$ cat src/rtl/mem_port_arbiter.sv
// Three-way arbiter (fetch, data, external) sharing one 8-bit memory port.
// Sequences IDLE -> ISSUE -> WAIT -> COMPLETE with d > x > f priority and fetch anti-starvation.
module mem_port_arbiter #(
    parameter int unsigned MEM_LATENCY  = 1,
    parameter int unsigned STARVE_LIMIT = 4
) (
    input  logic       clock,
    input  logic       reset_n,
    input  logic       f_req,
    input  logic [7:0] f_addr,
    output logic       f_gnt,
    output logic       f_done,
    output logic [7:0] f_rdata,
    input  logic       d_req,
    input  logic       d_we,
    input  logic [7:0] d_addr,
    input  logic [7:0] d_wdata,
    output logic       d_gnt,
    output logic       d_done,
    output logic [7:0] d_rdata,
    input  logic       x_req,
    input  logic       x_we,
    input  logic [7:0] x_addr,
    input  logic [7:0] x_wdata,
    output logic       x_gnt,
    output logic       x_done,
    output logic [7:0] x_rdata,
    output logic [7:0] address,
    output logic [7:0] to_mem,
    input  logic [7:0] from_mem,
    output logic       mem_clock,
    output logic       mem_write,
    output logic       busy
);

    localparam int unsigned LAT_W = (MEM_LATENCY > 2) ? $clog2(MEM_LATENCY) : 1;
    localparam int unsigned STV_W = (STARVE_LIMIT > 0) ? $clog2(STARVE_LIMIT + 1) : 1;

    typedef enum logic [1:0] {S_IDLE, S_ISSUE, S_WAIT, S_COMPLETE} state_t;
    typedef enum logic [1:0] {P_NONE, P_F, P_D, P_X} port_t;

    state_t           state_q, state_d;
    port_t            owner_q, owner_d, excl, pick;
    logic             we_q, we_d;
    logic [7:0]       addr_d, wdata_d;
    logic [LAT_W-1:0] lat_q, lat_d;
    logic [STV_W-1:0] starve_q, starve_d;
    logic             arb_en, f_ok, d_ok, x_ok;
    logic             mem_clock_d, mem_write_d, busy_d;
    logic             f_gnt_d, d_gnt_d, x_gnt_d, f_done_d, d_done_d, x_done_d;

    // State register and registered outputs
    always_ff @(posedge clock or negedge reset_n) begin
        if (!reset_n) begin
            state_q   <= S_IDLE;
            owner_q   <= P_NONE;
            we_q      <= 1'b0;
            lat_q     <= '0;
            starve_q  <= '0;
            address   <= 8'h00;
            to_mem    <= 8'h00;
            mem_clock <= 1'b0;
            mem_write <= 1'b0;
            busy      <= 1'b0;
            f_gnt     <= 1'b0;
            d_gnt     <= 1'b0;
            x_gnt     <= 1'b0;
            f_done    <= 1'b0;
            d_done    <= 1'b0;
            x_done    <= 1'b0;
            f_rdata   <= 8'h00;
            d_rdata   <= 8'h00;
            x_rdata   <= 8'h00;
        end else begin
            state_q   <= state_d;
            owner_q   <= owner_d;
            we_q      <= we_d;
            lat_q     <= lat_d;
            starve_q  <= starve_d;
            address   <= addr_d;
            to_mem    <= wdata_d;
            mem_clock <= mem_clock_d;
            mem_write <= mem_write_d;
            busy      <= busy_d;
            f_gnt     <= f_gnt_d;
            d_gnt     <= d_gnt_d;
            x_gnt     <= x_gnt_d;
            f_done    <= f_done_d;
            d_done    <= d_done_d;
            x_done    <= x_done_d;
            // from_mem is valid during COMPLETE; captured for loads only
            if (state_q == S_COMPLETE && !we_q) begin
                case (owner_q)
                    P_F:     f_rdata <= from_mem;
                    P_D:     d_rdata <= from_mem;
                    P_X:     x_rdata <= from_mem;
                    default: ;
                endcase
            end
        end
    end

    // Next state, arbitration and next output values
    always_comb begin
        state_d  = state_q;
        owner_d  = owner_q;
        we_d     = we_q;
        addr_d   = address;
        wdata_d  = to_mem;
        lat_d    = lat_q;
        starve_d = starve_q;
        arb_en   = 1'b0;
        excl     = P_NONE;
        pick     = P_NONE;

        case (state_q)
            S_IDLE: arb_en = 1'b1;
            S_ISSUE: begin
                if (MEM_LATENCY > 1) begin
                    state_d = S_WAIT;
                    lat_d   = LAT_W'(MEM_LATENCY - 2);
                end else begin
                    state_d = S_COMPLETE;
                end
            end
            S_WAIT: begin
                if (lat_q == '0) state_d = S_COMPLETE;
                else             lat_d   = lat_q - LAT_W'(1);
            end
            S_COMPLETE: begin
                arb_en = 1'b1;
                excl   = owner_q;
            end
            default: state_d = S_IDLE;
        endcase

        // The port just served sits out one arbitration round
        f_ok = f_req && (excl != P_F);
        d_ok = d_req && (excl != P_D);
        x_ok = x_req && (excl != P_X);
        if (f_ok && (starve_q >= STV_W'(STARVE_LIMIT))) pick = P_F;
        else if (d_ok)                                 pick = P_D;
        else if (x_ok)                                 pick = P_X;
        else if (f_ok)                                 pick = P_F;

        if (arb_en) begin
            owner_d = pick;
            case (pick)
                P_F: begin
                    state_d = S_ISSUE;
                    we_d    = 1'b0;
                    addr_d  = f_addr;
                    wdata_d = 8'h00;
                end
                P_D: begin
                    state_d = S_ISSUE;
                    we_d    = d_we;
                    addr_d  = d_addr;
                    wdata_d = d_wdata;
                end
                P_X: begin
                    state_d = S_ISSUE;
                    we_d    = x_we;
                    addr_d  = x_addr;
                    wdata_d = x_wdata;
                end
                default: state_d = S_IDLE;
            endcase
        end

        if (!f_req || (arb_en && pick == P_F)) begin
            starve_d = '0;
        end else if (arb_en && (pick == P_D || pick == P_X)
                     && (starve_q < STV_W'(STARVE_LIMIT))) begin
            starve_d = starve_q + STV_W'(1);
        end

        mem_clock_d = (state_d == S_ISSUE);
        mem_write_d = (state_d == S_ISSUE) && we_d;
        busy_d      = (state_d != S_IDLE);
        f_gnt_d     = busy_d && (owner_d == P_F);
        d_gnt_d     = busy_d && (owner_d == P_D);
        x_gnt_d     = busy_d && (owner_d == P_X);
        f_done_d    = (state_d == S_COMPLETE) && (owner_d == P_F);
        d_done_d    = (state_d == S_COMPLETE) && (owner_d == P_D);
        x_done_d    = (state_d == S_COMPLETE) && (owner_d == P_X);
    end

endmodule

$ cat config.mk
export PLATFORM = asap7
export DESIGN_NAME = mem_port_arbiter
export DESIGN_NICKNAME = d
export VERILOG_FILES = /design/src/rtl/mem_port_arbiter.sv
export SDC_FILE = /design/constraint.sdc
export NUM_CORES = 1
export LEC_CHECK = 0
export BUFFER_PORTS_ARGS = -buffer_cell BUFx2_ASAP7_75t_R
export CAP_MARGIN = 5
export CORE_ASPECT_RATIO = 0.6
export CORE_MARGIN = 1
export CORE_UTILIZATION = 56
export CORNER = BC
export DETAILED_ROUTE_END_ITERATION = 16
export GPL_TIMING_DRIVEN = 1
export PLACE_DENSITY = 0.93
export SYNTH_ARGS = -nofsm -noshare
export SYNTH_HDL_FRONTEND = slang
export SYNTH_SLANG_ARGS = --single-unit
$ cat constraint.sdc
# times in ps, capacitances in fF
create_clock -name clock -period 360 [get_ports clock]
set_input_delay 18 -clock clock [delete_from_list [all_inputs] [get_ports clock]]
set_output_delay 18 -clock clock [all_outputs]
set_load 2 [all_outputs]
$ cat asap7_excerpts/config.mk
# From asap7/config.mk (excerpt)
# A value set with ?= is a default, which the design's own settings replace.
export DONT_USE_CELLS          = *x1p*_ASAP7* *xp*_ASAP7*
export DONT_USE_CELLS          += SDF* ICG*
export IO_PLACER_H             ?= M4
export IO_PLACER_V             ?= M5
export PLACE_DENSITY ?= 0.60
export MIN_ROUTING_LAYER       ?= M2
export MIN_CLK_ROUTING_LAYER   ?= M4
export MAX_ROUTING_LAYER       ?= M7
$ cat asap7_excerpts/tech.lef
# From asap7/lef/asap7_tech_1x_201209.lef (excerpt)
LAYER M2
  TYPE ROUTING ;
  DIRECTION HORIZONTAL ;
  WIDTH 0.018 ;
  PITCH 0.045 0.036 ;
END M2
LAYER M3
  TYPE ROUTING ;
  DIRECTION VERTICAL ;
  PITCH 0.036 ;
  WIDTH 0.018 ;
END M3
LAYER M4
  TYPE ROUTING ;
  DIRECTION HORIZONTAL ;
  PITCH 0.048 ;
  WIDTH 0.024 ;
END M4
LAYER M5
  TYPE ROUTING ;
  DIRECTION VERTICAL ;
  PITCH 0.048 ;
  WIDTH 0.024 ;
END M5
LAYER M6
  TYPE ROUTING ;
  DIRECTION HORIZONTAL ;
  PITCH 0.064 ;
  WIDTH 0.032 ;
END M6
LAYER M7
  TYPE ROUTING ;
  DIRECTION VERTICAL ;
  PITCH 0.064 ;
  WIDTH 0.032 ;
  TYPE ROUTING ;
  DIRECTION VERTICAL ;
END M7
# From asap7/lef/asap7sc7p5t_28_R_1x_220121a.lef (excerpt)
SITE asap7sc7p5t
  CLASS CORE ;
  SIZE 0.054 BY 0.270 ;
END asap7sc7p5t
$ cat asap7_excerpts/setRC.tcl
# From asap7/setRC.tcl (excerpt)
# Resistance in kohm and capacitance in fF, per um of wire. Final timing uses extracted values instead.
set_layer_rc -layer M2 -resistance 4.62311E-02 -capacitance 1.84542E-01
set_layer_rc -layer M3 -resistance 3.63251E-02 -capacitance 1.53955E-01
set_layer_rc -layer M4 -resistance 2.03083E-02 -capacitance 1.89434E-01
set_layer_rc -layer M5 -resistance 1.93005E-02 -capacitance 1.71593E-01
set_layer_rc -layer M6 -resistance 1.18619E-02 -capacitance 1.76146E-01
set_layer_rc -layer M7 -resistance 1.25311E-02 -capacitance 1.47030E-01
set_wire_rc -signal -resistance 3.23151E-02 -capacitance 1.73323E-01
set_wire_rc -clock -resistance 5.13971E-02 -capacitance 1.44549E-01
$ cat asap7_excerpts/cells.lib
/* Excerpt of the cell library that the flow read, with its values unchanged. Cells: for some kinds
   of gate, the type with the most total area after synthesis of the first run. It also covers part
   of the worst setup path after layout of the first run. Delay tables are given for some arcs of
   that path, cut to the rows and columns near its slews and loads. Where several tables fit an
   arc's edges, the slowest sets its delay; tables that set no delay on this path are left out.
   Further tables are examples, with their first few index points only. Units and nominal
   conditions, the same in each file, are given once. Everything else is left out. */
/* asap7/lib/NLDM/asap7sc7p5t_AO_RVT_FF_nldm_211120.lib.gz */
library (asap7sc7p5t_AO_RVT_FF_nldm_211120) {
  delay_model : table_lookup;
  capacitive_load_unit (1,ff);
  leakage_power_unit : "1pW";
  time_unit : "1ps";
  voltage_unit : "1V";
  nom_temperature : 0;
  nom_voltage : 0.77;
  operating_conditions (PVT_0P77V_0C) {
    process : 1;
    temperature : 0;
    voltage : 0.77;
  }
  lu_table_template (delay_template_7x7_x1) {
    variable_1 : input_net_transition;
    variable_2 : total_output_net_capacitance;
  }
  power_lut_template (power_template_7x7_x1) {
    variable_1 : input_transition_time;
    variable_2 : total_output_net_capacitance;
  }
  cell (AO21x1_ASAP7_75t_R) {
    area : 0.08748;
    leakage_power () {
      value : 82.0151;
    }
    pin (Y) {
      direction : output;
      function : "(A1 * A2) + (B)";
      max_capacitance : 46.08;
      timing () {
        related_pin : "B";
        timing_sense : positive_unate;
        timing_type : combinational;
        when : "(!A1 * A2)";
        cell_rise (delay_template_7x7_x1) {
          index_1 ("10, 20");
          index_2 ("11.52, 23.04, 46.08");
          values ( \
            "40.6422, 70.8095, 131.094", \
            "42.8609, 73.0289, 133.312" \
          );
        }
      }
      internal_power () {
        related_pin : "B";
        when : "(!A1 * !A2)";
        rise_power (power_template_7x7_x1) {
          index_1 ("5, 10");
          index_2 ("0.72, 1.44, 2.88");
          values ( \
            "0.124563, 0.130423, 0.135505", \
            "0.118582, 0.123404, 0.128664" \
          );
        }
      }
    }
    pin (A1) {
      direction : input;
      capacitance : 0.620008;
    }
    pin (A2) {
      direction : input;
      capacitance : 0.634173;
    }
    pin (B) {
      direction : input;
      capacitance : 0.634463;
    }
  }
}
/* asap7/lib/NLDM/asap7sc7p5t_INVBUF_RVT_FF_nldm_220122.lib.gz */
library (asap7sc7p5t_INVBUF_RVT_FF_nldm_211120) {
  cell (INVx1_ASAP7_75t_R) {
    area : 0.04374;
    leakage_power () {
      value : 32.6162;
    }
    pin (Y) {
      direction : output;
      function : "!A";
      max_capacitance : 46.08;
    }
    pin (A) {
      direction : input;
      capacitance : 0.683716;
    }
  }
}
/* asap7/lib/NLDM/asap7sc7p5t_OA_RVT_FF_nldm_211120.lib.gz */
library (asap7sc7p5t_OA_RVT_FF_nldm_211120) {
  lu_table_template (delay_template_7x7_x1) {
    variable_1 : input_net_transition;
    variable_2 : total_output_net_capacitance;
  }
  cell (OA21x2_ASAP7_75t_R) {
    area : 0.10206;
    leakage_power () {
      value : 118.393;
    }
    pin (Y) {
      direction : output;
      function : "(A1 * B) + (A2 * B)";
      max_capacitance : 92.16;
    }
    pin (A1) {
      direction : input;
      capacitance : 0.618357;
    }
    pin (A2) {
      direction : input;
      capacitance : 0.64849;
    }
    pin (B) {
      direction : input;
      capacitance : 0.636321;
    }
  }
  cell (OA31x2_ASAP7_75t_R) {
    area : 0.2187;
    pin (Y) {
      direction : output;
      function : "(A1 * B1) + (A2 * B1) + (A3 * B1)";
      max_capacitance : 92.16;
      timing () {
        related_pin : "A1";
        timing_sense : positive_unate;
        timing_type : combinational;
        cell_rise (delay_template_7x7_x1) {
          index_1 ("20, 40");
          index_2 ("2.88, 5.76");
          values ( \
            "28.122, 32.7643", \
            "33.5804, 38.0418" \
          );
        }
      }
    }
    pin (A1) {
      direction : input;
      capacitance : 0.976859;
    }
    pin (A2) {
      direction : input;
      capacitance : 0.981166;
    }
    pin (A3) {
      direction : input;
      capacitance : 1.15869;
    }
    pin (B1) {
      direction : input;
      capacitance : 0.556164;
    }
  }
}
/* asap7/lib/NLDM/asap7sc7p5t_SIMPLE_RVT_FF_nldm_211120.lib.gz */
library (asap7sc7p5t_SIMPLE_RVT_FF_nldm_250407) {
  lu_table_template (delay_template_7x7) {
    variable_1 : input_net_transition;
    variable_2 : total_output_net_capacitance;
  }
  cell (AND2x2_ASAP7_75t_R) {
    area : 0.08748;
    pin (Y) {
      direction : output;
      function : "(A * B)";
      max_capacitance : 92.16;
      timing () {
        related_pin : "A";
        timing_sense : positive_unate;
        timing_type : combinational;
        cell_rise (delay_template_7x7) {
          index_1 ("10, 20");
          index_2 ("1.44, 2.88");
          values ( \
            "15.6383, 18.1461", \
            "17.3846, 19.9057" \
          );
        }
      }
    }
    pin (A) {
      direction : input;
      capacitance : 0.565527;
    }
    pin (B) {
      direction : input;
      capacitance : 0.577011;
    }
  }
  cell (NAND2x2_ASAP7_75t_R) {
    area : 0.1458;
    pin (Y) {
      direction : output;
      function : "(!A) + (!B)";
      max_capacitance : 92.16;
      timing () {
        related_pin : "B";
        timing_sense : negative_unate;
        timing_type : combinational;
        cell_fall (delay_template_7x7) {
          index_1 ("80, 160");
          index_2 ("11.52, 23.04");
          values ( \
            "32.4248, 48.6971", \
            "40.5253, 62.1803" \
          );
        }
      }
    }
    pin (A) {
      direction : input;
      capacitance : 2.09909;
    }
    pin (B) {
      direction : input;
      capacitance : 2.22176;
    }
  }
}
/* asap7/lib/NLDM/asap7sc7p5t_SEQ_RVT_FF_nldm_220123.lib */
library (asap7sc7p5t_SEQ_RVT_FF_nldm_220123) {
  lu_table_template (delay_template_7x7) {
    variable_1 : input_net_transition;
    variable_2 : total_output_net_capacitance;
  }
  power_lut_template (passive_power_template_7x1) {
    variable_1 : input_transition_time;
  }
  cell (DFFASRHQNx1_ASAP7_75t_R) {
    area : 0.37908;
    leakage_power () {
      value : 190.671;
    }
    pin (QN) {
      direction : output;
      function : "IQN";
      max_capacitance : 46.08;
      timing () {
        related_pin : "CLK";
        timing_sense : non_unate;
        timing_type : rising_edge;
        cell_fall (delay_template_7x7) {
          index_1 ("20, 40");
          index_2 ("2.88, 5.76, 11.52, 23.04");
          values ( \
            "51.0991, 60.73, 76.2625, 103.966", \
            "55.2367, 64.8754, 80.4174, 108.155" \
          );
        }
      }
    }
    pin (CLK) {
      direction : input;
      capacitance : 0.503152;
      internal_power () {
        when : "(!D * !RESETN * !SETN * !QN)";
        rise_power (passive_power_template_7x1) {
          index_1 ("5, 10, 20");
          values ( \
            "0.3345, 0.32966, 0.324972" \
          );
        }
      }
    }
    pin (D) {
      direction : input;
      capacitance : 0.623429;
    }
    pin (RESETN) {
      direction : input;
      capacitance : 0.802909;
    }
    pin (SETN) {
      direction : input;
      capacitance : 1.16446;
    }
    ff (IQN,IQNN) {
      clear : "!SETN";
      clocked_on : "CLK";
      next_state : "!D";
      preset : "!RESETN";
    }
  }
}
### Use of the excerpt's cells after synthesis of the first run

Cells by type
* DFFASRHQNx1: number 56, area of all instances 21.228 sq um
* AO21x1: number 34, area of all instances 2.974 sq um
* OA21x2: number 27, area of all instances 2.756 sq um
* INVx1: number 58, area of all instances 2.537 sq um
* AND2x2: number 7, area of all instances 0.612 sq um
* OA31x2: number 2, area of all instances 0.437 sq um
* NAND2x2: number 1, area of all instances 0.146 sq um
* other types (24): number 94, area of all instances 10.016 sq um
* all cells: number 279, area of all instances 40.707 sq um

### Worst setup path after layout of the first run, arc by arc

Loads are pin plus wire capacitance. Wire resistance can move a delay away from a plain table lookup.

* path kind: register to register
* launch clock arrival: 44.4 ps

Arcs
* DFFASRHQNx1: arc CLK to QN, edges rise to fall, input wire delay 0.0 ps, input transition 22.8 ps, output load 5.84 fF, cell delay 61.3 ps, output arrival 105.7 ps
* INVx1: arc A to Y, edges fall to rise, input wire delay 0.6 ps, input transition 42.1 ps, output load 3.89 fF, cell delay 24.9 ps, output arrival 131.1 ps
* OA31x2: arc A1 to Y, edges rise to rise, input wire delay 0.5 ps, input transition 33.2 ps, output load 4.32 fF, cell delay 33.9 ps, output arrival 165.5 ps
* AO21x1: arc B to Y, edges rise to rise, input wire delay 0.1 ps, input transition 19.0 ps, output load 17.10 fF, cell delay 54.9 ps, output arrival 220.5 ps
* NAND2x2: arc B to Y, edges rise to fall, input wire delay 3.0 ps, input transition 110.9 ps, output load 13.83 fF, cell delay 38.2 ps, output arrival 261.8 ps
* INVx2: arc A to Y, edges fall to rise, input wire delay 0.6 ps, input transition 58.0 ps, output load 2.14 fF, cell delay 14.9 ps, output arrival 277.2 ps
* AND2x2: arc A to Y, edges rise to rise, input wire delay 0.1 ps, input transition 18.4 ps, output load 0.92 fF, cell delay 16.2 ps, output arrival 293.5 ps

* arrival time: 293.6 ps
* data required time: 392.0 ps
* setup slack: 98.4 ps

==> PnR_summary.wiki, run 1 <==
{| class="wikitable"
! Metric !! Value
|-
| Netlist Area Pre-Place || 40.71 um2
|-
| Chip Width || 13.01 um
|-
| Worst EP arrival || 294 ps
|-
| Largest net degree at the start of global routing || 57
|-
| Length in cells of the worst reg-to-reg path || 6
|-
| Crit path max-delay cell type || DFFASRHQNx1
|-
| CTS tree || done
|-
| Critical Path Max Stage Delay || 61 ps
|-
| Prevailing post-synth register cell || DFFASRHQNx1
|-
| Overflow after GRT || 0
|-
| Maximum count of clock buffers along a single path || 2
|-
| List of cells traversed by the critical path || INVx1 -> OA31x2 -> AO21x1 -> NAND2x2 -> INVx2 -> AND2x2
|-
| Final Hold Viols || 3
|-
| Kind of critical path || register to register
|-
| Gpl congestion || 0.5487
|-
| Static leakage || 23.57 nW
|-
| 1st-pass router iterations || 3
|-
| Num Clock Sinks || 56
|-
| Number of placed I/O pins || 104
|-
| Fin Setup TNS || 0 ps
|-
| Share of synthesized area occupied by flip-flops and latches || 52.15%
|-
| Distinct cell type count of the synthesized netlist || 31
|-
| Total number of nets in the final design || 520
|-
| Vertical die dimension || 8.604 um
|-
| Peak VDD IR || 11.22 mV
|-
| Vias || 3140
|-
| Antenna diodes || 0
|-
| Wire length of the first global-routing pass || 1396 um
|-
| Max-slew headroom || 38.43%
|-
| Peak Freq || 3.822 GHz
|-
| Violated checks || negative hold slack
|-
| Number of vias per cell || 6.109
|-
| Remaining design rule violation count || 0
|-
| Post-placement worst setup slack || 107.0 ps
|-
| Register clock-pin slew on the reported worst setup and hold paths || 23 ps
|-
| Maximum net fanout on the critical path || 19
|-
| Endpoint kind of the worst setup timing path || register
|-
| Final setup viols || 0
|-
| Worst min path class || input pin to async pin
|-
| Core area || 71.03 um2
|-
| Asr flop ratio synth || 100.0%
|-
| Pwr dens || 23720 mW/mm2
|-
| Number of instances in the synthesized netlist || 279
|-
| Vias in the first global route || 3081
|-
| Number of design-rule violations left by the first detailed-router iteration || 99
|-
| Layout cell share with drive strength beyond 1 || 43.35%
|-
| Final max-slew violation count || 0
|-
| Overall die area || 111.9 um2
|-
| Post-synthesis register bit count || 56
|-
| Worst clock skew || 3.306 ps
|-
| Synthesis Warnings || 1
|-
| Initial Util || 57.31%
|-
| Final Cell Area || 54.05 um2
|-
| Required @ worst endpoint || 392 ps
|-
| Post-detailed-placement half-perimeter wirelength || 640.4 um
|-
| Worst-Margin Slew || 197.0 ps
|-
| Outcome || complete, but fails checks
|-
| Worst path bufs/invs || 2
|-
| H-tree Lvls || 2
|-
| Antenna Nets Post-Route || 0
|-
| Worst slack on hold paths || -2.788 ps
|-
| CP startpoint kind || register
|-
| Most frequent cells in the layout || 140 x BUFx2, 58 x INVx1, 56 x DFFASRHQNx1, 56 x TIEHIx1, 34 x AO21x1
|-
| Clock latency on the worst-skew pair || 44 ps
|-
| Share of the clock period used by the worst path after layout || 72.67%
|-
| Overall routing resource usage || 9.628%
|-
| Count of cells resized by post-cts repair || 0
|-
| Count of buffers from port buffering || 103
|-
| DRT Wirelength || 883 um
|-
| # Max-Cap Violations || 0
|-
| Post-synthesis area per instance || 0.1459 um2
|-
| Clock period minus final worst setup slack || 261.6 ps
|-
| Cell depth of the worst setup path || 6
|-
| Relative area change from synthesis to final layout || 32.77%
|-
| CP top delay family || compound AO/OA/AOI/OAI gates
|-
| Clock root buffer || BUFx4
|-
| Number of CTS-inserted buffers || 5
|-
| Detailed-route wire length per cell || 1.718 um
|-
| Number of core rows || 24
|-
| Commonest non-fill, non-tap cell in the layout || BUFx2
|-
| Area after DPL || 50.67 um2
|-
| RSZ-0062 raised after global routing || false
|-
| Post-layout worst setup margin || 98.38 ps
|}
[cells by family (layout without fill, tap and decap cells)]
kind of cell / count (synthesis) / after routing / synth area share (%)
flip-flops: 56 / 56 / 52.15
AO/OA/AOI/OAI: 89 / 89 / 24.71
XOR/XNOR: 2 / 2 / 0.7880
buffers and inverters: 75 / 207 / 9.850
AND/OR/NAND/NOR: 56 / 56 / 12.39
other: 1 / 56 / 0.1074
[cells in the mapped netlist (all sizes together), types with 2 or more instances]
library cell / instances / area share [%]
NOR2: 19 / 4.1
OR3: 4 / 0.86
BUF: 15 / 3.3
INV: 60 / 6.5
AO222: 8 / 3.4
NAND2: 14 / 3.2
OA31: 2 / 1.1
AOI211: 2 / 0.86
AO21: 34 / 7.3
OR2: 3 / 0.64
DFFASRHQN: 56 / 52
AND2: 7 / 1.5
XNOR2: 2 / 0.79
AO22: 9 / 2.9
OA21: 27 / 6.8
AOI21: 3 / 0.86
AND3: 5 / 1.1
AND4: 2 / 0.54
[registers in the layout, indices dropped and copies added (netlist names), 2 cells and up]
| signal | flops |
|---|---|
| address | 8 |
| d_rdata | 8 |
| f_rdata | 8 |
| owner_q | 2 |
| starve_q | 3 |
| to_mem | 8 |
| x_rdata | 8 |
[where the power goes]
| group | switching (mW) | total, mW | internal [mW] |
|---|---|---|---|
| combinational | 0.353 | 0.707 | 0.354 |
| sequential | 0.0717 | 0.458 | 0.386 |
| clock | 0.0755 | 0.117 | 0.0411 |
| total | 0.500 | 1.28 | 0.782 |
[final timing paths]
check,start,endpoint,slack (ps)
worst max-delay path,owner_q[0],mem_write,98
worst min-delay path,reset_n,f_rdata[0],-3
worst max register to register,owner_q[0],mem_write,98
worst min register to register,d_rdata[7],d_rdata[7],49
max in group asynchronous,reset_n,address[0],315
min in group clock,x_addr[4],address[4],1
[layout make-up]
| type | instances | area [um2] |
|---|---|---|
| well taps | 48 | 1.400 |
| inverters | 60 | 2.654 |
| fillers | 349 | 16.99 |
| clock buffers | 6 | 0.5832 |
| flip-flops and latches | 56 | 21.23 |
| multi-input cells | 147 | 15.43 |
| clock inverters | 2 | 0.1750 |
| repair buffers | 139 | 10.13 |
| tie cells | 56 | 2.449 |
[routing by layer]
layer | GRT usage (%) | part of all wire, % | up-vias | wire length, um
M4 | 5.846 | 16 | 56 | 138
M1 | - | - | 1223 | -
M6 | 0 | 0 | 0 | 0
M2 | 20.10 | 32 | 1603 | 280
M7 | 0 | 0 | - | 0
M3 | 17.96 | 47 | 258 | 418
M5 | 3.659 | 5.1 | 0 | 45
[per-stage QoR]
stage | utilization, % | hold WS (ps) | cells | total power [mW]
3_3_place_gp | 71.33 | 35.41 | 470 | 1.144
5_1_grt | 76.09 | 0.01039 | 514 | 1.322
2_1_floorplan | - | 1.097 | 334 | 1.011
6_report | 76.09 | -2.788 | 514 | 1.282
3_5_place_dp | 71.33 | 35.58 | 470 | 1.156
4_1_cts | 75.78 | 0.1097 | 511 | 1.281
[repair_timing]
item	4_1_cts	5_1_grt
endpoints found under the hold margin	34	3
hold buffers	33	3
setup buffers	0	0
Power figures use the tool's default switching activity.
==> inputs of run 2 (changes only) <==
--- a/config.mk
+++ b/config.mk
@@ -5,15 +5,16 @@
 export SDC_FILE = /design/constraint.sdc
 export NUM_CORES = 1
 export LEC_CHECK = 0
+export ABC_AREA = 1
 export BUFFER_PORTS_ARGS = -buffer_cell BUFx2_ASAP7_75t_R
 export CAP_MARGIN = 5
 export CORE_ASPECT_RATIO = 0.6
 export CORE_MARGIN = 1
-export CORE_UTILIZATION = 56
+export CORE_UTILIZATION = 48
 export CORNER = BC
 export DETAILED_ROUTE_END_ITERATION = 16
 export GPL_TIMING_DRIVEN = 1
-export PLACE_DENSITY = 0.93
+export PLACE_DENSITY = 0.84
 export SYNTH_ARGS = -nofsm -noshare
 export SYNTH_HDL_FRONTEND = slang
 export SYNTH_SLANG_ARGS = --single-unit
==> constraint.sdc (replaced) <==
# times in ps, capacitances in fF
create_clock -name clock -period 210 [get_ports clock]
set_input_delay 10.5 -clock clock [delete_from_list [all_inputs] [get_ports clock]]
set_output_delay 10.5 -clock clock [all_outputs]
set_load 2 [all_outputs]
==> run 2 against run 1 <==
Net effect:
- the flow finishes with violations (negative hold slack, negative setup slack)
- synthesized area rose by 9.5%
- first-iteration DRC count down 23%
- via count grew 24%
- cell count up 25%
- global-route usage increased by 0.33 points
- combinational power up 120%
- count of clock-buffer cells in the layout is 1 higher
- setup slack worse by 100 ps
- largest cell class unchanged
- largest power group unchanged
- highest routed layer unchanged
==> PnR_summary.wiki, run 2 <==
{| class="wikitable"
! Metric !! Value
|-
| Outcome || complete, but fails checks (unchanged)
|-
| Violated checks || negative hold slack, negative setup slack (was negative hold slack)
|-
| Initial Util || 49.46% (was 57.31%)
|-
| Register clock-pin slew on the reported worst setup and hold paths || 22 ps (was 23 ps)
|-
| Overflow after GRT || 0 (unchanged)
|-
| H-tree Lvls || 2 (unchanged)
|-
| DRT Wirelength || 1169 um (was 883 um)
|-
| Max-slew headroom || 68.13% (was 38.43%)
|-
| Wire length of the first global-routing pass || 1740 um (was 1396 um)
|-
| List of cells traversed by the critical path || BUFx6f -> NOR2x2 -> AOI21x1 -> INVx2 -> NAND2x1 -> NAND2x2 -> NOR2x2 -> AO21x2 -> INVx2 -> AND2x2 (was INVx1 -> OA31x2 -> AO21x1 -> NAND2x2 -> INVx2 -> AND2x2)
|-
| Post-detailed-placement half-perimeter wirelength || 709.5 um (was 640.4 um)
|-
| Layout cell share with drive strength beyond 1 || 54.51% (was 43.35%)
|-
| Distinct cell type count of the synthesized netlist || 28 (was 31)
|-
| Fraction of synthesized cell area taken by the top area cell type || 47.61% (was 52.15%)
|-
| Synthesis Warnings || 1 (unchanged)
|-
| Worst clock skew || 2.681 ps (was 3.306 ps)
|-
| Post-synthesis register bit count || 56 (unchanged)
|-
| Cell with the most instances after synthesis || INVx1 (unchanged)
|-
| CP startpoint kind || register (unchanged)
|-
| Cell internal power dissipation || 1.588 mW (was 781.6 uW)
|-
| Number of vias per cell || 6.086 (was 6.109)
|-
| Detailed-route wire length per cell || 1.824 um (was 1.718 um)
|-
| Vertical die dimension || 9.465 um (was 8.604 um)
|-
| Cell taking the most area after synthesis || DFFASRHQNx1 (unchanged)
|-
| Post-synthesis area per instance || 0.1443 um2 (was 0.1459 um2)
|-
| Clock root buffer || BUFx4 (unchanged)
|-
| Peak VDD IR || 9.095 mV (was 11.22 mV)
|-
| Final max-slew violation count || 0 (unchanged)
|-
| Net switching component of the power || 1.057 mW (was 500.3 uW)
|-
| Number of non-filler instances in the completed layout || 641 (was 514)
|-
| Part of the total power dissipated in sequential elements || 31.8% (was 35.7%)
|-
| Number of design-rule violations left by the first detailed-router iteration || 76 (was 99)
|-
| Final setup viols || 17 (was 0)
|-
| Core area || 90.15 um2 (was 71.03 um2)
|-
| Endpoint kind of the worst setup timing path || register (unchanged)
|-
| Antenna Nets Post-Route || 0 (unchanged)
|-
| RSZ-0062 raised after global routing || true (was false)
|-
| Number of CTS-inserted buffers || 5 (unchanged)
|-
| Overall routing resource usage || 9.954% (was 9.628%)
|-
| CTS tree || done (unchanged)
|-
| Gpl congestion || 0.5599 (was 0.5487)
|-
| Worst EP arrival || 245 ps (was 294 ps)
|-
| Prevailing post-synth register cell || DFFASRHQNx1 (unchanged)
|-
| Logic pwr share || 60.1% (was 55.2%)
|-
| Instance count after placement with tap cells included || 520 (was 470)
|-
| Static leakage || 34.06 nW (was 23.57 nW)
|-
| Crit path max-delay cell type || DFFASRHQNx1 (unchanged)
|-
| Most frequent cells in the layout || 198 x BUFx2, 59 x INVx1, 56 x DFFASRHQNx1, 56 x TIEHIx1, 34 x NAND2x1 (was 140 x BUFx2, 58 x INVx1, 56 x DFFASRHQNx1, 56 x TIEHIx1, 34 x AO21x1)
|-
| Chip Width || 14.44 um (was 13.01 um)
|-
| Worst min path class || input pin to register (was input pin to async pin)
|-
| CP top delay family || simple AND/OR/NAND/NOR gates (was compound AO/OA/AOI/OAI gates)
|-
| Clock period minus final worst setup slack || 213.9 ps (was 261.6 ps)
|-
| Maximum count of clock buffers along a single path || 2 (unchanged)
|-
| Number of placed I/O pins || 104 (unchanged)
|-
| Number of core rows || 27 (was 24)
|-
| Post-layout worst setup margin || -3.914 ps (was 98.38 ps)
|-
| Vias || 3901 (was 3140)
|-
| Relative area change from synthesis to final layout || 48.95% (was 32.77%)
|-
| Final Hold Viols || 1 (was 3)
|-
| Share of synthesized area occupied by flip-flops and latches || 47.61% (was 52.15%)
|-
| Antenna diodes || 0 (unchanged)
|-
| Number of instances in the synthesized netlist || 309 (was 279)
|-
| Share of the clock period used by the worst path after layout || 101.9% (was 72.67%)
|-
| Required @ worst endpoint || 241 ps (was 392 ps)
|-
| Largest net degree at the start of global routing || 32 (was 57)
|-
| Maximum net fanout on the critical path || 6 (was 19)
|-
| Worst-Margin Slew || 102.0 ps (was 197.0 ps)
|-
| Count of buffers from port buffering || 103 (unchanged)
|-
| Commonest non-fill, non-tap cell in the layout || BUFx2 (unchanged)
|-
| Vias in the first global route || 3739 (was 3081)
|-
| Reg area || 21.23 um2 (unchanged)
|-
| Total number of nets in the final design || 642 (was 520)
|-
| Asr flop ratio synth || 100.0% (unchanged)
|-
| Pwr dens || 39820 mW/mm2 (was 23720 mW/mm2)
|-
| Switch share || 39.97% (was 39.03%)
|-
| Critical Path Max Stage Delay || 52 ps (was 61 ps)
|-
| Netlist Area Pre-Place || 44.59 um2 (was 40.71 um2)
|-
| Peak Freq || 4.675 GHz (was 3.822 GHz)
|-
| Clk network pwr share || 8.1% (was 9.1%)
|-
| Total routed wire length on the M2 layer || 370 um (was 280 um)
|-
| Clock latency on the worst-skew pair || 44 ps (about the same)
|-
| Cells taking the most area after synthesis || DFFASRHQNx1 48%, AOI21x1 8.6%, NAND2x1 7.3% (was DFFASRHQNx1 52%, AO21x1 7.3%, OA21x2 6.8%)
|-
| Sum of M4 wire segment lengths after detailed routing || 124 um (was 138 um)
|-
| Total of fill cells in the finished design || 414 (was 349)
|-
| Total length of routed M3 wires || 587 um (was 418 um)
|-
| Num Clock Sinks || 56 (unchanged)
|-
| Fin Setup TNS || -32.94 ps (was 0 ps)
|-
| Area used by multi-input combinational logic || 19.25 um2 (was 15.43 um2)
|-
| 1st-pass router iterations || 4 (was 3)
|-
| Post-synth top cells || 59 x INVx1, 56 x DFFASRHQNx1, 37 x NAND2x1 (was 58 x INVx1, 56 x DFFASRHQNx1, 34 x AO21x1)
|-
| Overall die area || 136.7 um2 (was 111.9 um2)
|-
| Remaining design rule violation count || 0 (unchanged)
|-
| Kind of critical path || register to register (unchanged)
|-
| # Max-Cap Violations || 0 (unchanged)
|-
| Worst slack on hold paths || -0.2642 ps (was -2.788 ps)
|-
| Worst path bufs/invs || 3 (was 2)
|}
-- run 2: cell types whose count changed after synthesis, moves of 4 or more --
cell,previous run,this run
AO22x1,9,0
AND2x2,7,30
OR3x1,4,0
NOR2x1,19,7
NAND2x2,1,11
NAND2x1,13,37
NOR2x2,0,4
AO222x2,8,0
AO21x1,34,2
AOI211x1,2,8
AOI21x1,3,33
-- run 2: path summary, 6_finish.rpt --
kind                            start    endpoint  slack [ps]  cells after the start
setup / recovery                 busy       f_gnt          -4                     10
hold / removal             x_wdata[5]   to_mem[5]        -0.3                      5
setup reg to reg                 busy       f_gnt          -4                     10
hold reg to reg            f_rdata[6]  f_rdata[6]          49                      2
max in group asynchronous     reset_n  address[0]         167                      4
min in group asynchronous     reset_n      f_done         0.2                      4
-- run 2: tightest hold or removal path, stage by stage --
cell	delay [ps]
BUFx2	11
BUFx2	12
BUFx2	13
NAND2x2	6
AOI21x1	6
-- run 2: power groups by stage --
| stage | Combinational, mW | Clock (mW) | Sequential (mW) |
|---|---|---|---|
| 2_1_floorplan | 1.09 | 0 | 0.832 |
| 3_3_place_gp | 1.39 | 0 | 0.849 |
| 3_5_place_dp | 1.41 | 0 | 0.852 |
| 4_1_cts | 1.49 | 0.218 | 0.837 |
| 5_1_grt | 1.65 | 0.229 | 0.849 |
| 6_report | 1.59 | 0.215 | 0.840 |
-- run 2: cells by family after synthesis --
family	synth area share, %
simple gates	22.96
xor+xnor	1.079
compound gates	18.64
other cells	0.09810
buf+inv	9.614
flops	47.61
-- run 2: through the flow --
stage | cell area [um2] | setup WS (ps) | power (mW) | util [%] | hold WS, ps
detailed placement | 56.19 | -3.808 | 2.259 | 62.33 | 27.73
global route | 66.41 | -6.992 | 2.725 | 73.67 | 0.4668
finish | 66.41 | -3.914 | 2.645 | 73.67 | -0.2642
floorplan | 47.08 | 0.05998 | 1.922 | - | -6.404
CTS | 64.85 | 0.1311 | 2.550 | 71.94 | 1.400
global placement | 56.19 | 0.7980 | 2.236 | 62.33 | 27.22
-- run 2: cell type report --
cell class / instances / share of cell area, %
multi-input cells: 175 / 28.98
repair buffers: 231 / 27.60
well taps: 54 / 2.371
flip-flops and latches: 56 / 31.96
clock buffers: 7 / 1.229
inverters: 62 / 4.171
tie cells: 56 / 3.688
-- run 2: timing repair --
action / CTS / global route
endpoints found under the setup margin: 17 / 20
cloned: 0 / 1
gates resized for setup: 2 / 12
setup buffers: 8 / 11
endpoints found under the hold margin: 73 / 0
pin swaps: 3 / 12
hold buffers: 94 / 0
-- run 2: metal layers --
metal / track usage (%) / up-vias / part of all wire, %
M7: 0 / - / 0
M4: 2.335 / 97 / 11
M2: 20.84 / 2036 / 32
M6: 0 / 0 / 0
M5: 3.987 / 0 / 7.4
M3: 21.33 / 324 / 50
M1: - / 1444 / -
==> inputs of run 3 (changes only) <==
--- a/config.mk
+++ b/config.mk
@@ -14,6 +14,7 @@
 export CORNER = BC
 export DETAILED_ROUTE_END_ITERATION = 16
 export GPL_TIMING_DRIVEN = 1
+export HOLD_SLACK_MARGIN = 15.0
 export PLACE_DENSITY = 0.84
 export SYNTH_ARGS = -nofsm -noshare
 export SYNTH_HDL_FRONTEND = slang
==> run 3 against run 2 <==
Net effect:
- the run ends with negative setup slack unresolved
- worst hold slack better by 15 ps
- routed wire length up 7.6%
- sequential share of layout area is 1.9 points lower
- critical path type unchanged
==> PnR_summary.wiki, run 3 (synthesis gave the netlist of run 2 again) <==
{| class="wikitable"
! Metric !! Value
|-
| RSZ-0062 raised after global routing || true (unchanged)
|-
| Most frequent cells in the layout || 265 x BUFx2, 59 x INVx1, 56 x DFFASRHQNx1, 56 x TIEHIx1, 34 x NAND2x1 (was 198 x BUFx2, 59 x INVx1, 56 x DFFASRHQNx1, 56 x TIEHIx1, 34 x NAND2x1)
|-
| Antenna diodes || 0 (unchanged)
|-
| Total routed wire length on the M2 layer || 378 um (was 370 um)
|-
| DRT Wirelength || 1258 um (was 1169 um)
|-
| Layout cell share with drive strength beyond 1 || 58.51% (was 54.51%)
|-
| Overflow after GRT || 0 (unchanged)
|-
| Reg2Reg Launch Point || owner_q[0] (was busy)
|-
| Number of non-filler instances in the completed layout || 700 (was 641)
|-
| Commonest non-fill, non-tap cell in the layout || BUFx2 (unchanged)
|-
| Clock root buffer || BUFx4 (unchanged)
|-
| Vias || 4095 (was 3901)
|-
| Vertical die dimension || 9.465 um (unchanged)
|-
| H-tree Lvls || 2 (unchanged)
|-
| # Max-Cap Violations || 0 (unchanged)
|-
| Worst EP arrival || 249 ps (was 245 ps)
|-
| Initial Util || 49.46% (unchanged)
|-
| Number of design-rule violations left by the first detailed-router iteration || 113 (was 76)
|-
| Overall die area || 136.7 um2 (unchanged)
|-
| Number of core rows || 27 (unchanged)
|-
| Worst clock skew || 3.063 ps (was 2.681 ps)
|-
| Clock period minus final worst setup slack || 217.9 ps (was 213.9 ps)
|-
| Detailed-route wire length per cell || 1.797 um (was 1.824 um)
|-
| Final Hold Viols || 0 (was 1)
|-
| Instance count after placement with tap cells included || 520 (unchanged)
|-
| Fin Setup TNS || -87.56 ps (was -32.94 ps)
|-
| Maximum count of clock buffers along a single path || 2 (unchanged)
|-
| Length in cells of the worst reg-to-reg path || 8 (was 10)
|-
| Post-placement worst setup slack || -3.808 ps (unchanged)
|-
| Num Clock Sinks || 56 (unchanged)
|-
| Sum of M4 wire segment lengths after detailed routing || 127 um (was 124 um)
|-
| Worst hold path depth || 6 (was 5)
|-
| CP startpoint kind || register (unchanged)
|-
| Register-to-Register Setup Slack || -8 ps (was -4 ps)
|-
| Violated checks || negative setup slack (was negative hold slack, negative setup slack)
|-
| Number of placed I/O pins || 104 (unchanged)
|-
| Reg2Reg Capture Point || address[5] (was f_gnt)
|-
| CTS tree || done (unchanged)
|-
| Post-layout worst setup margin || -7.944 ps (was -3.914 ps)
|-
| Total number of nets in the final design || 701 (was 642)
|-
| Endpoint kind of the worst setup timing path || register (unchanged)
|-
| Required @ worst endpoint || 241 ps (about the same)
|-
| Wire length of the first global-routing pass || 1741 um (was 1740 um)
|-
| Antenna Nets Post-Route || 0 (unchanged)
|-
| 1st-pass router iterations || 6 (was 4)
|-
| Number of vias per cell || 5.850 (was 6.086)
|-
| Total of fill cells in the finished design || 379 (was 414)
|-
| Post-detailed-placement half-perimeter wirelength || 709.5 um (unchanged)
|-
| Register clock-pin slew on the reported worst setup and hold paths || 22 ps (about the same)
|-
| Critical Path Sink || address[5] (was f_gnt)
|-
| Vias in the first global route || 3752 (was 3739)
|-
| Final setup viols || 19 (was 17)
|-
| Outcome || complete, but fails checks (unchanged)
|-
| Worst-Margin Slew || 105.9 ps (was 102.0 ps)
|-
| Area after DPL || 56.19 um2 (unchanged)
|-
| Reg area || 21.23 um2 (unchanged)
|-
| Relative area change from synthesis to final layout || 58.11% (was 48.95%)
|-
| Core area || 90.15 um2 (unchanged)
|-
| Worst setup path start || owner_q[0] (was busy)
|-
| Final Cell Area || 70.49 um2 (was 66.41 um2)
|-
| Peak Freq || 4.588 GHz (was 4.675 GHz)
|-
| Remaining design rule violation count || 0 (unchanged)
|-
| Worst min path class || input pin to register (unchanged)
|-
| Final max-slew violation count || 0 (unchanged)
|-
| Peak VDD IR || 10.79 mV (was 9.095 mV)
|-
| Max-slew headroom || 66.91% (was 68.13%)
|-
| Share of the clock period used by the worst path after layout || 103.8% (was 101.9%)
|-
| Static leakage || 36.29 nW (was 34.06 nW)
|-
| Area used by multi-input combinational logic || 19.23 um2 (was 19.25 um2)
|-
| Chip Width || 14.44 um (unchanged)
|-
| Kind of critical path || register to register (unchanged)
|-
| Gpl congestion || 0.5599 (unchanged)
|-
| Overall routing resource usage || 9.957% (was 9.954%)
|-
| Clock latency on the worst-skew pair || 44 ps (about the same)
|-
| Maximum net fanout on the critical path || 17 (was 6)
|-
| Total length of routed M3 wires || 682 um (was 587 um)
|-
| Number of CTS-inserted buffers || 5 (unchanged)
|-
| Pwr dens || 38000 mW/mm2 (was 39820 mW/mm2)
|-
| Count of buffers from port buffering || 103 (unchanged)
|-
| Largest net degree at the start of global routing || 32 (unchanged)
|}
[run 3: cell count changes in the layout (fill, tap and decap cells not counted)]
cell	before	now
BUFx3	21	14
AO21x1	1	2
BUFx6f	11	9
BUFx4f	0	1
BUFx2	198	265
AO21x2	2	1
[run 3: report_power, final]
part | internal [mW] | switching (mW)
clock | 0.0959 | 0.119
sequential | 0.698 | 0.146
combinational | 0.810 | 0.810
[run 3: worst max-delay path, stage by stage, from the launching register on]
cell	delay, ps
DFFASRHQNx1	56
NOR3x1	23
AOI21x1	18
NOR2x1	18
NAND2x1	18
NAND2x2	12
BUFx6f	21
AND2x2	21
AOI21x1	9
[run 3: stage by stage]
stage / hold slack (ps) / util, % / power (mW)
after floorplan: -6.404 / - / 1.922
after global placement: 27.22 / 62.33 / 2.236
after detailed placement: 27.73 / 62.33 / 2.259
after CTS: -16.94 / 73.07 / 2.590
after global routing: 14.48 / 78.20 / 2.759
final: 14.41 / 78.20 / 2.679
[run 3: metal layers]
metal  global-route usage (%)  part of all wire, %
M7                          0                    0
M6                          0                 0.16
M5                      4.050                  5.3
M4                      2.335                   10
M3                      21.31                   54
M2                      20.84                   30
[run 3: area by class of cell]
| class | instances | area share [%] |
|---|---|---|
| timing repair buffer | 290 | 31.81 |
| sequential | 56 | 30.11 |
| multi-input combinational | 175 | 27.28 |
| inverter | 62 | 3.930 |
| tie | 56 | 3.475 |
| tap | 54 | 2.234 |
| clock buffer | 7 | 1.158 |
[run 3: what timing repair did]
action                                  4_1_cts  5_1_grt
gates resized for setup                       2        7
hold buffers                                108       54
setup buffers                                 8        4
pin swaps                                     3        7
endpoints found under the setup margin       17       20
endpoints found under the hold margin        77       18
[run 3: how the worst min path moves through the flow]
| stage | end | startpoint | slack [ps] |
|---|---|---|---|
| floorplan | address[0] | reset_n | -6 |
| global placement | to_mem[5] | d_wdata[5] | 27 |
| detailed placement | to_mem[4] | d_wdata[4] | 28 |
| CTS | address[3] | f_addr[3] | -17 |
| global route | to_mem[4] | x_wdata[4] | 14 |
| finish | to_mem[2] | d_wdata[2] | 14 |
